==> config.mk <==
export PLATFORM = ihp-sg13g2
export DESIGN_NAME = vga_timing_gen
export DESIGN_NICKNAME = d
export VERILOG_FILES = /design/src/rtl/vga_timing_gen.sv
export SDC_FILE = /design/constraint.sdc
export NUM_CORES = 1
export LEC_CHECK = 0
export ABC_AREA = 1
export ABC_CLOCK_PERIOD_IN_PS = 1900
export BUFFER_PORTS_ARGS = -buffer_cell sg13g2_buf_2
export CORE_UTILIZATION = 45
export CTS_CLUSTER_SIZE = 8
export DETAILED_ROUTE_END_ITERATION = 10
export PLACE_DENSITY = 0.67
export SLEW_MARGIN = 20
export SYNTH_ARGS = -nofsm -noshare
export SYNTH_HDL_FRONTEND = slang
export SYNTH_SLANG_ARGS = --single-unit
==> constraint.sdc <==
create_clock -name clk -period 1.9 [get_ports clk]
set_input_delay 0 -clock clk [delete_from_list [all_inputs] [get_ports clk]]
set_output_delay 0 -clock clk [all_outputs]
set_load 0.02 [all_outputs]
==> src/rtl/vga_timing_gen.sv <==
// Raster timing generator for the 1280x800@60 display path.
// Two wrap counters (x per pixel, y per line) with all outputs registered and
// decoded from the next-state counter values, so sync/visible/pulses always
// describe the same pixel as display_pos_x/y.
// Counter origin is the start of sync: sync, back porch, active, front porch.
// Legal parameter range: H_TOTAL <= 2048, V_TOTAL <= 1024.

module vga_timing_gen #(
    parameter int   H_SYNC    = 136,
    parameter int   H_BP      = 200,
    parameter int   H_ACTIVE  = 1280,
    parameter int   H_FP      = 64,
    parameter int   V_SYNC    = 3,
    parameter int   V_BP      = 24,
    parameter int   V_ACTIVE  = 800,
    parameter int   V_FP      = 1,
    parameter logic HSYNC_POL = 1'b0,
    parameter logic VSYNC_POL = 1'b1
) (
    input  logic        clk,
    input  logic        rst,
    input  logic        pix_en,
    output logic [10:0] display_pos_x,
    output logic [9:0]  display_pos_y,
    output logic        hsync,
    output logic        vsync,
    output logic        visible,
    output logic        line_start,
    output logic        frame_start,
    output logic [7:0]  frame_count
);

    localparam int H_TOTAL = H_SYNC + H_BP + H_ACTIVE + H_FP;
    localparam int V_TOTAL = V_SYNC + V_BP + V_ACTIVE + V_FP;

    // Terminal counts and window bounds at full port width.
    localparam logic [10:0] H_LAST      = 11'(H_TOTAL - 1);
    localparam logic [9:0]  V_LAST      = 10'(V_TOTAL - 1);
    localparam logic [10:0] H_SYNC_END  = 11'(H_SYNC);
    localparam logic [9:0]  V_SYNC_END  = 10'(V_SYNC);
    localparam logic [10:0] H_VIS_FIRST = 11'(H_SYNC + H_BP);
    localparam logic [10:0] H_VIS_LAST  = 11'(H_SYNC + H_BP + H_ACTIVE - 1);
    localparam logic [9:0]  V_VIS_FIRST = 10'(V_SYNC + V_BP);
    localparam logic [9:0]  V_VIS_LAST  = 10'(V_SYNC + V_BP + V_ACTIVE - 1);

    logic        x_wrap;
    logic        y_wrap;
    logic [10:0] x_nxt;
    logic [9:0]  y_nxt;
    logic        hsync_nxt;
    logic        vsync_nxt;
    logic        visible_nxt;

    // Next position and its decode, used whenever pix_en advances the raster.
    always_comb begin
        // NOTE: every always_comb output gets a default first so no path can leave it unassigned and infer a latch.
        x_wrap      = 1'b0;
        y_wrap      = 1'b0;
        x_nxt       = display_pos_x;
        y_nxt       = display_pos_y;
        hsync_nxt   = ~HSYNC_POL;
        vsync_nxt   = ~VSYNC_POL;
        visible_nxt = 1'b0;

        x_wrap = (display_pos_x == H_LAST);
        y_wrap = (display_pos_y == V_LAST);

        if (x_wrap) begin
            x_nxt = 11'd0;
            y_nxt = y_wrap ? 10'd0 : display_pos_y + 10'd1;
        end else begin
            x_nxt = display_pos_x + 11'd1;
        end

        if (x_nxt < H_SYNC_END) hsync_nxt = HSYNC_POL;
        if (y_nxt < V_SYNC_END) vsync_nxt = VSYNC_POL;

        visible_nxt = (x_nxt >= H_VIS_FIRST) && (x_nxt <= H_VIS_LAST) &&
                      (y_nxt >= V_VIS_FIRST) && (y_nxt <= V_VIS_LAST);
    end

    // Registered raster state: reset to (0,0) in sync, advance on pix_en, else hold.
    always_ff @(posedge clk) begin
        // NOTE: sequential state uses non-blocking assignments so every flop samples pre-edge values.
        if (rst) begin
            display_pos_x <= 11'd0;
            display_pos_y <= 10'd0;
            hsync         <= HSYNC_POL;
            vsync         <= VSYNC_POL;
            visible       <= 1'b0;
            line_start    <= 1'b0;
            frame_start   <= 1'b0;
            frame_count   <= 8'd0;
        end else if (pix_en) begin
            display_pos_x <= x_nxt;
            display_pos_y <= y_nxt;
            hsync         <= hsync_nxt;
            vsync         <= vsync_nxt;
            visible       <= visible_nxt;
            line_start    <= x_wrap;
            frame_start   <= x_wrap && y_wrap;
            if (x_wrap && y_wrap) frame_count <= frame_count + 8'd1;
        end else begin
            line_start    <= 1'b0;
            frame_start   <= 1'b0;
        end
    end

endmodule

==> impl_metrics.yaml, run 1 <==
drt:
  drtIter0Drc: 87
  detail_route.wl_per_cell_um: 17.9
  drt_wl_total_um: 6320
  vias_per_cell: 5.24
  via_count: 1851
  drtAntennaViolNets: 0
  drcViolationCount: 0
  firstDrtPassIters: 7
synth:
  synth.most_common_cell: "nand2_1"
  synth_top_cell_by_area: "dfrbpq_1"
  ys_seq_area_share_pct: 47.2
  synth_warnings: 1
  synth_top_area_share_pct: 47.2
  ys_ff_latch: 34
  synth_common_cells: "nand2_1 (35), dfrbpq_1 (34), nor2_1 (28), inv_1 (27)"
  synthesis.area_mm2: 0.00353
  yosysUniqueCellTypes: 22
  syn_area_per_cell_um2: 13.9
  synth_flop_cell: "dfrbpq_1"
  syn_inst: 254
  yosys-top-cells-area: "dfrbpq_1 (47%), nand2_1 (7.2%), a21oi_1 (5.9%), o21ai_1 (5.9%), nor2_1 (5.8%)"
cells_and_area:
  layout.nets: 352
  nFillCells: 465
  diodes: 0
  area_delta_synth_final_pct: 24.5
  post_route_cells_drive_above_1_share_pct: 19.8
  instances_no_fill: 353
  utilization_pct: 57.5
clock_network:
  cts_made_buffers: 9
  htreeDepth: 3
  cts-root-buf: "buf_4"
  cts_tree: "built"
  clock_latency_ns: 0.23
  cts.sinks: 34
  cts_buffer_depth: 2
  clk_pin_slew_ns: 0.04
sta:
  setup_violations: 0
  slew_violations: 0
  worst_pin_slew_ns: 0.228
  skew_ns: 0.00824
  max_freq_mhz: 586
  drv_fanout: 0
  layout_setup_ws_ns: 0.192
  fin_crit_sh_pct: 89.9
  report.final.hold_viol_count: 0
  setup_tns_ns: 0
  slew_headroom_pct: 90.9
  period_minus_slack_ns: 1.71
placed_design:
  dp_cells: 326
  dp_worst_setup_slack_ns: 0.153
  port_buffers: 36
  gp_congestion: 0.476
  hpwl_um: 4860
setup_path:
  r2r_slack_ns: 0.19
  crit_arrival_ns: 1.81
  path_class: "reg -> reg"
  cp_data_required_time_ns: 2.00
  crit_path_end_kind: "register"
  crit_path_max_fanout: 7
  worstRegToRegCells: 17
  cp-start-kind: "register"
floorplanning:
  die_h_um: 124
  io_pins: 37
  core_area_mm2: 0.00764
  fp.dieW_um: 124
  row_count: 23
  num_tap_cells: 0
  die-area_mm2: 0.0153
  start_util_pct: 46.2
run:
  maxCapViolations: 0
pwr:
  peakVddDrop_mv: 6.34
  cellPowerDensity_mw_per_mm2: 346
  p_total_mw: 1.52
  leakage_nw: 215
worst_hold_path:
  whs_path_depth: 3
  holdCritPathClass: "in -> reg"
grt:
  grt_overflow: 0
  antenna_found_initial: 0
  globalRouteTotalUtil_pct: 6.06
  grt_max_degree: 9
  grt_pass1_vias: 1864
  grt_pass1_wl_um: 10500
status:
  status: "finished clean"
## worst max-delay path: stages (launching register included)
cell	delay, ns
dfrbpq_1	0.23
nor3_1	0.15
nand2_2	0.11
nor2_2	0.10
nand2_2	0.08
nor2_2	0.09
nand2_2	0.09
nor2_2	0.08
inv_2	0.04
nor3_2	0.13
nand2_2	0.08
nor2b_2	0.08
nand2_2	0.06
nor2b_2	0.08
nand2_2	0.06
inv_2	0.04
nor2_2	0.03
nor3_2	0.06
## through the flow
stage | cell area [um^2] | hold WS, ns
2_1_floorplan | 3760 | 0.0587
3_3_place_gp | 4110 | 0.179
3_5_place_dp | 4110 | 0.176
4_1_cts | 4310 | 0.294
5_1_grt | 4390 | 0.299
6_report | 4390 | 0.296
## state kept, by name (all words and copies together), names as in the netlist
signal,flops
display_pos_x,11
display_pos_y,10
frame_count,8
frame_start,1
hsync,1
line_start,1
visible,1
vsync,1
## layout by cell type, fill, tap and decap left out, types with 6 or more instances in the layout
master,instances
buf_2,36
nand2_1,35
tiehi,34
inv_1,33
dfrbpq_1,32
nor2_1,27
o21ai_1,23
a21oi_1,23
buf_1,20
nor3_1,18
nand3_1,16
buf_4,9
nand2_2,8
nand4_1,8
nor2_2,6
## routing by layer
metal   GRT usage (%)  routed length (um)  vias up
Metal2           15.4                3390      789
Metal4              0                 155        0
Metal3           9.55                2770       34
Metal1              -                   -     1028
Metal5              0                   0        -
## where the power goes
group	internal [mW]	switching, mW	total, mW
clock network	0.183	0.183	0.366
registers	1.00	0.0219	1.02
logic	0.0462	0.0839	0.130
## cells by family after synthesis
group	share of synthesized area [%]
AO/OA/AOI/OAI	11.8
XOR/XNOR	1.65
buffers and inverters	6.23
flip-flops	47.2
other	0.206
AND/OR/NAND/NOR	32.8
## final timing paths
| kind | from | end |
|---|---|---|
| hold / removal | rst | visible |
| setup / recovery | display_pos_x[5] | frame_count[7] |
| setup reg to reg | display_pos_x[5] | frame_count[7] |
| hold reg to reg | visible | visible |
## cell type report
type | count | area, um^2 | share of cell area (%)
Clock buffer | 9 | 131 | 2.98
Clock inverter | 6 | 32.7 | 0.744
Inverter | 30 | 169 | 3.84
Multi-Input combinational cell | 182 | 1640 | 37.3
Sequential cell | 34 | 1670 | 38.0
Tie cell | 34 | 247 | 5.62
Timing Repair Buffer | 58 | 504 | 11.5
## what timing repair did
action	4_1_cts	5_1_grt
hold endpoints to repair	6	0
setup buffers	0	10
hold buffers	2	0
gates resized for setup	0	3
endpoints found under the setup margin	0	3
(Power assumes the default switching activity.)
==> run 2: changes to the inputs <==
--- a/config.mk
+++ b/config.mk
@@ -9,6 +9,7 @@
 export ABC_CLOCK_PERIOD_IN_PS = 1900
 export BUFFER_PORTS_ARGS = -buffer_cell sg13g2_buf_2
 export CORE_UTILIZATION = 45
+export CTS_BUF_LIST = sg13g2_buf_16
 export CTS_CLUSTER_SIZE = 8
 export DETAILED_ROUTE_END_ITERATION = 10
 export PLACE_DENSITY = 0.67
==> run 2 against run 1 <==
Fmax down 0.88%; register-to-register slack worse by 0.02 ns; combinational power about the same; global-route usage about the same; non-clock buffer count unchanged; core utilization up 3.6 points; highest routed layer unchanged; hold slack worse by 0.23 ns; setup slack worse by 0.015 ns; clock power rose to 2.6 times the previous value.
==> impl_metrics.yaml, run 2 (synthesis results as in run 1) <==
cells_and_area:
  layout.nets: 352
  post_route_cells_drive_above_1_share_pct: 19.5
  utilization_pct: 61.0
  layout_commonest_cell: "buf_2"
  reg_top3: "display_pos_x (11), display_pos_y (10), frame_count (8)"
  mostFrequentLayoutCells: "buf_2 (36), nand2_1 (35), dfrbpq_1 (34), tiehi (34), inv_1 (33)"
  top_register: "display_pos_x"
  diodes: 0
  area_delta_synth_final_pct: 32.2
  largest_reg_flops: 11
  fin_area_mm2: 0.00466
worst_hold_path:
  holdCritPathClass: "in -> reg"
clock_network:
  cts_tree: "built"
  htreeDepth: 3
  cts-root-buf: "buf_16"
  cts.sinks: 34
  clock_latency_ns: 0.16
  cts_buffer_depth: 2
  cts_made_buffers: 9
  clk_pin_slew_ns: 0.02
setup_path:
  cp-start-kind: "register"
  crit_arrival_ns: 1.75
  cp_data_required_time_ns: 1.93
  crit_path_max_fanout: 5
  crit_path_end_kind: "register"
  critPathSlowestCell: "dfrbpq_1"
  path_class: "reg -> reg"
  cp_common_cell: "nand2_2"
  cp_cell_sequence: "nand2_2, nor2b_2, nand2_2, nor2_2, nand2_2, nor2_2, nand2_2, nor2_2, inv_2, nor3_2, nand2_2, nor2b_2, nand2_2, nor2b_2, nand2_2, inv_2, nor2_2, nor3_2"
  crit_path_max_incr_delay_ns: 0.21
placed_design:
  gp_congestion: 0.476
  dp_worst_setup_slack_ns: 0.153
  placed_area_mm2: 0.00411
  hpwl_um: 4860
  port_buffers: 36
drt:
  firstDrtPassIters: 4
  route.metal3.wl_um: 2810
  wl_metal4_um: 74
  vias_per_cell: 5.21
  drt_wl_total_um: 6400
  drcViolationCount: 0
  via_count: 1840
  drtIter0Drc: 101
  metal2Wirelength_um: 3510
  detail_route.wl_per_cell_um: 18.1
  drtAntennaViolNets: 0
floorplanning:
  row_count: 23
  io_pins: 37
  die_h_um: 124
  num_tap_cells: 0
  fp.dieW_um: 124
  core_area_mm2: 0.00764
  start_util_pct: 46.2
  die-area_mm2: 0.0153
pwr:
  peakVddDrop_mv: 5.80
  leakage_nw: 208
  cellPowerDensity_mw_per_mm2: 453
sta:
  layout_setup_ws_ns: 0.177
  fin_crit_sh_pct: 90.7
  setup_tns_ns: 0
  slew_violations: 0
  slew_headroom_pct: 92.7
  setup_violations: 0
  hold_slack_ns: 0.0648
  max_freq_mhz: 580
  grt_setup_unrepaired: "yes"
  skew_ns: 0.00261
  period_minus_slack_ns: 1.72
  worst_pin_slew_ns: 0.182
  report.final.hold_viol_count: 0
  drv_fanout: 0
grt:
  grt_pass1_wl_um: 10600
  globalRouteTotalUtil_pct: 6.09
  antenna_found_initial: 0
  grt_pass1_vias: 1857
  grt_max_degree: 9
  grt_overflow: 0
status:
  status: "finished clean"
run:
  maxCapViolations: 0
-- run 2: changes by cell type in the layout (fill, tap and decap cells not counted) --
cell,previous run,this run
dfrbpq_2,2,0
dlygate4sd3_1,2,1
buf_4,9,1
dfrbpq_1,32,34
buf_16,0,9
-- run 2: repair_timing --
| item | 4_1_cts | 5_1_grt |
|---|---|---|
| hold endpoints to repair | 1 | 0 |
| hold buffers | 1 | 0 |
| setup endpoints to repair | 0 | 3 |
| setup buffers | 0 | 11 |
| resized for setup | 0 | 1 |
-- run 2: through the flow --
step / std cells / power, mW
detailed placement: 326 / 1.16
floorplan: 287 / 1.11
global route: 353 / 2.19
finish: 353 / 2.11
global placement: 326 / 1.16
CTS: 342 / 2.13
-- run 2: report_power, final --
group	internal [mW]	switching, mW	total [mW]
Clock	0.696	0.261	0.957
Combinational	0.0451	0.0850	0.130
Sequential	1.00	0.0222	1.03
Total	1.74	0.368	2.11
-- run 2: critical path, delay by kind of cell (launching register included) --
family,cells,cell delay (ns)
and+or+nand+nor,16,1.29
DFF,1,0.21
buffers and inverters,2,0.08
-- run 2: path summary, 6_finish.rpt --
path	startpoint	slack, ns	cells after the start	end
min	pix_en	0.06	2	display_pos_x[9]
max	display_pos_x[0]	0.18	18	frame_count[7]
min reg2reg	visible	0.31	2	visible
max reg2reg	display_pos_x[0]	0.18	18	frame_count[7]
-- run 2: metal layers --
layer	global-route usage [%]	vias up	part of all wire (%)
Metal1	-	1030	-
Metal2	15.5	801	55
Metal3	9.62	9	44
Metal4	0	0	1.2
Metal5	0	-	0
-- run 2: layout make-up --
cell class | count | area [um^2]
Fill cell | 442 | 2980
Multi-Input combinational cell | 182 | 1640
Tie cell | 34 | 247
Timing Repair Buffer | 58 | 503
Sequential cell | 34 | 1670
Inverter | 30 | 169
Clock buffer | 9 | 408
Clock inverter | 6 | 32.7
==> run 3: changes to the inputs <==
--- a/config.mk
+++ b/config.mk
@@ -5,9 +5,9 @@
 export SDC_FILE = /design/constraint.sdc
 export NUM_CORES = 1
 export LEC_CHECK = 0
-export ABC_AREA = 1
 export ABC_CLOCK_PERIOD_IN_PS = 1900
 export BUFFER_PORTS_ARGS = -buffer_cell sg13g2_buf_2
+export CAP_MARGIN = 20
 export CORE_UTILIZATION = 45
 export CTS_BUF_LIST = sg13g2_buf_16
 export CTS_CLUSTER_SIZE = 8
==> run 3 against run 2 <==
First-iteration DRC count decreased by 29%; setup slack improved by 0.060 ns; synthesized area increased by 3.4%; core utilization decreased by 0.63 points; via count increased by 2.4%; clock power about the same; critical path type unchanged; clock skew increased by 0.0021 ns; clock-buffer cell count unchanged; sequential power decreased by 5%.
==> impl_metrics.yaml, run 3 <==
grt:
  grt_pass1_wl_um: 11800
  grt_max_degree: 9
  grt_overflow: 0
  grt_pass1_vias: 1945
  globalRouteTotalUtil_pct: 6.80
  antenna_found_initial: 0
sta:
  setup_violations: 0
  skew_ns: 0.00468
  grt_setup_unrepaired: "no"
  worst_pin_slew_ns: 0.307
  drv_fanout: 0
  fin_crit_sh_pct: 87.5
  slew_violations: 0
  period_minus_slack_ns: 1.66
  setup_tns_ns: 0
  report.final.hold_viol_count: 0
  slew_headroom_pct: 87.8
  max_freq_mhz: 601
synth:
  synth_common_cells: "dfrbpq_1 (34), nor2_1 (30), nand2_1 (23), a21oi_1 (20), o21ai_1 (20)"
  ys_ff_latch: 34
  synth_warnings: 1
  synthesis.area_mm2: 0.00365
  yosys-top-cells-area: "dfrbpq_1 (46%), nor2_1 (6.0%), xor2_1 (5.6%), a21oi_1 (5.0%), o21ai_1 (5.0%)"
  syn_inst: 241
  synth_top_cell_by_area: "dfrbpq_1"
  ys_seq_area_share_pct: 45.7
  synth_top_area_share_pct: 45.7
  yosysUniqueCellTypes: 31
  synth.most_common_cell: "dfrbpq_1"
  syn_area_per_cell_um2: 15.1
  synth_flop_cell: "dfrbpq_1"
cells_and_area:
  diodes: 0
  mostFrequentLayoutCells: "buf_2 (36), dfrbpq_1 (34), tiehi (34)"
  utilization_pct: 60.4
  layout_commonest_cell: "buf_2"
  largest_reg_flops: 11
  layout.nets: 329
  area_delta_synth_final_pct: 28.6
  post_route_cells_drive_above_1_share_pct: 14.2
  reg_top3: "display_pos_x (11), display_pos_y (10), frame_count (8)"
  top_register: "display_pos_x"
drt:
  drtIter0Drc: 72
  route.metal3.wl_um: 3040
  via_count: 1885
  drt_wl_total_um: 7110
  wl_metal4_um: 187
  drtAntennaViolNets: 0
  vias_per_cell: 5.71
  firstDrtPassIters: 4
  detail_route.wl_per_cell_um: 21.5
  metal2Wirelength_um: 3870
  drcViolationCount: 0
clock_network:
  cts-root-buf: "buf_16"
  cts.sinks: 34
  cts_made_buffers: 9
  cts_tree: "built"
  clk_pin_slew_ns: 0.02
  clock_latency_ns: 0.16
  cts_buffer_depth: 2
  htreeDepth: 3
status:
  status: "finished clean"
setup_path:
  worstRegToRegCells: 6
  cp_data_required_time_ns: 1.94
  cp-start-kind: "register"
  path_class: "reg -> reg"
  crit_arrival_ns: 1.70
  crit_path_end_kind: "register"
  crit_path_max_fanout: 7
placed_design:
  hpwl_um: 5510
  gp_congestion: 0.468
  port_buffers: 36
pwr:
  cellPowerDensity_mw_per_mm2: 422
  leakage_nw: 212
  p_total_mw: 1.98
  peakVddDrop_mv: 4.80
worst_hold_path:
  holdCritPathClass: "in -> reg"
  whs_path_depth: 5
floorplanning:
  core_area_mm2: 0.00776
  die-area_mm2: 0.0156
  io_pins: 37
  num_tap_cells: 0
  start_util_pct: 47.0
  die_h_um: 125
  fp.dieW_um: 125
  row_count: 23
run:
  maxCapViolations: 0
run 3: changes by cell type after synthesis, moves of 5 or more:
cell,previous run,this run
inv_1,27,10
and2_1,1,9
nor3_1,18,8
or4_1,0,5
xor2_1,1,14
nand2_1,35,23
nand2_2,8,0
and3_1,0,5
nor2_2,5,0
run 3: layout make-up:
class,instances,area [um^2]
multi-input combinational,187,1840
tie,34,247
clock buffer,9,408
fill,436,3070
sequential,34,1670
timing repair buffer,50,437
clock inverter,6,32.7
inverter,10,54.4
run 3: path summary, 6_finish.rpt:
kind	startpoint	to	slack, ns
setup reg to reg	display_pos_x[3]	frame_count[6]	0.24
hold / removal	pix_en	frame_count[1]	0.17
setup / recovery	display_pos_x[3]	frame_count[6]	0.24
hold reg to reg	visible	visible	0.30
run 3: metrics by stage:
| stage | hold slack, ns | cell area, um^2 | std cells | setup slack (ns) |
|---|---|---|---|---|
| after floorplan | 0.104 | 3880 | 274 | 0.383 |
| after global placement | 0.164 | 4230 | 314 | 0.336 |
| after detailed placement | 0.168 | 4230 | 314 | 0.249 |
| after CTS | 0.170 | 4690 | 330 | 0.240 |
| after global routing | 0.191 | 4690 | 330 | 0.0650 |
| final | 0.173 | 4690 | 330 | 0.237 |
run 3: logic make-up (layout without fill, tap and decap cells):
group | Yosys count | after routing | share of synthesized area, %
flip-flops | 34 | 34 | 45.7
XOR/XNOR | 17 | 17 | 6.77
multiplexers | 2 | 2 | 0.996
other | 1 | 34 | 0.199
AND/OR/NAND/NOR | 121 | 121 | 30.5
buffers and inverters | 19 | 75 | 3.53
AO/OA/AOI/OAI | 47 | 47 | 12.3
run 3: critical path, stage by stage (launching register included):
cell and delay, ns:
dfrbpq_1 0.22, nand4_1 0.24, or3_1 0.30, nor4_2 0.30
nand4_1 0.24, or3_1 0.18, a21oi_1 0.07
run 3: power by group:
| group | switching, mW | internal [mW] |
|---|---|---|
| Combinational | 0.0297 | 0.0116 |
| Sequential | 0.00449 | 0.976 |
| Clock | 0.258 | 0.696 |
| Total | 0.292 | 1.68 |
run 3: timing repair:
action	in CTS	in global routing
resized for setup	0	0
hold endpoints to repair	2	0
hold buffers	1	0
setup buffers	0	0
run 3: metal layers:
metal	up-vias	share of wire (%)	track usage (%)
Metal5	-	0	0
Metal2	841	55	18.2
Metal3	30	43	10.1
Metal1	1014	-	-
Metal4	0	2.6	0
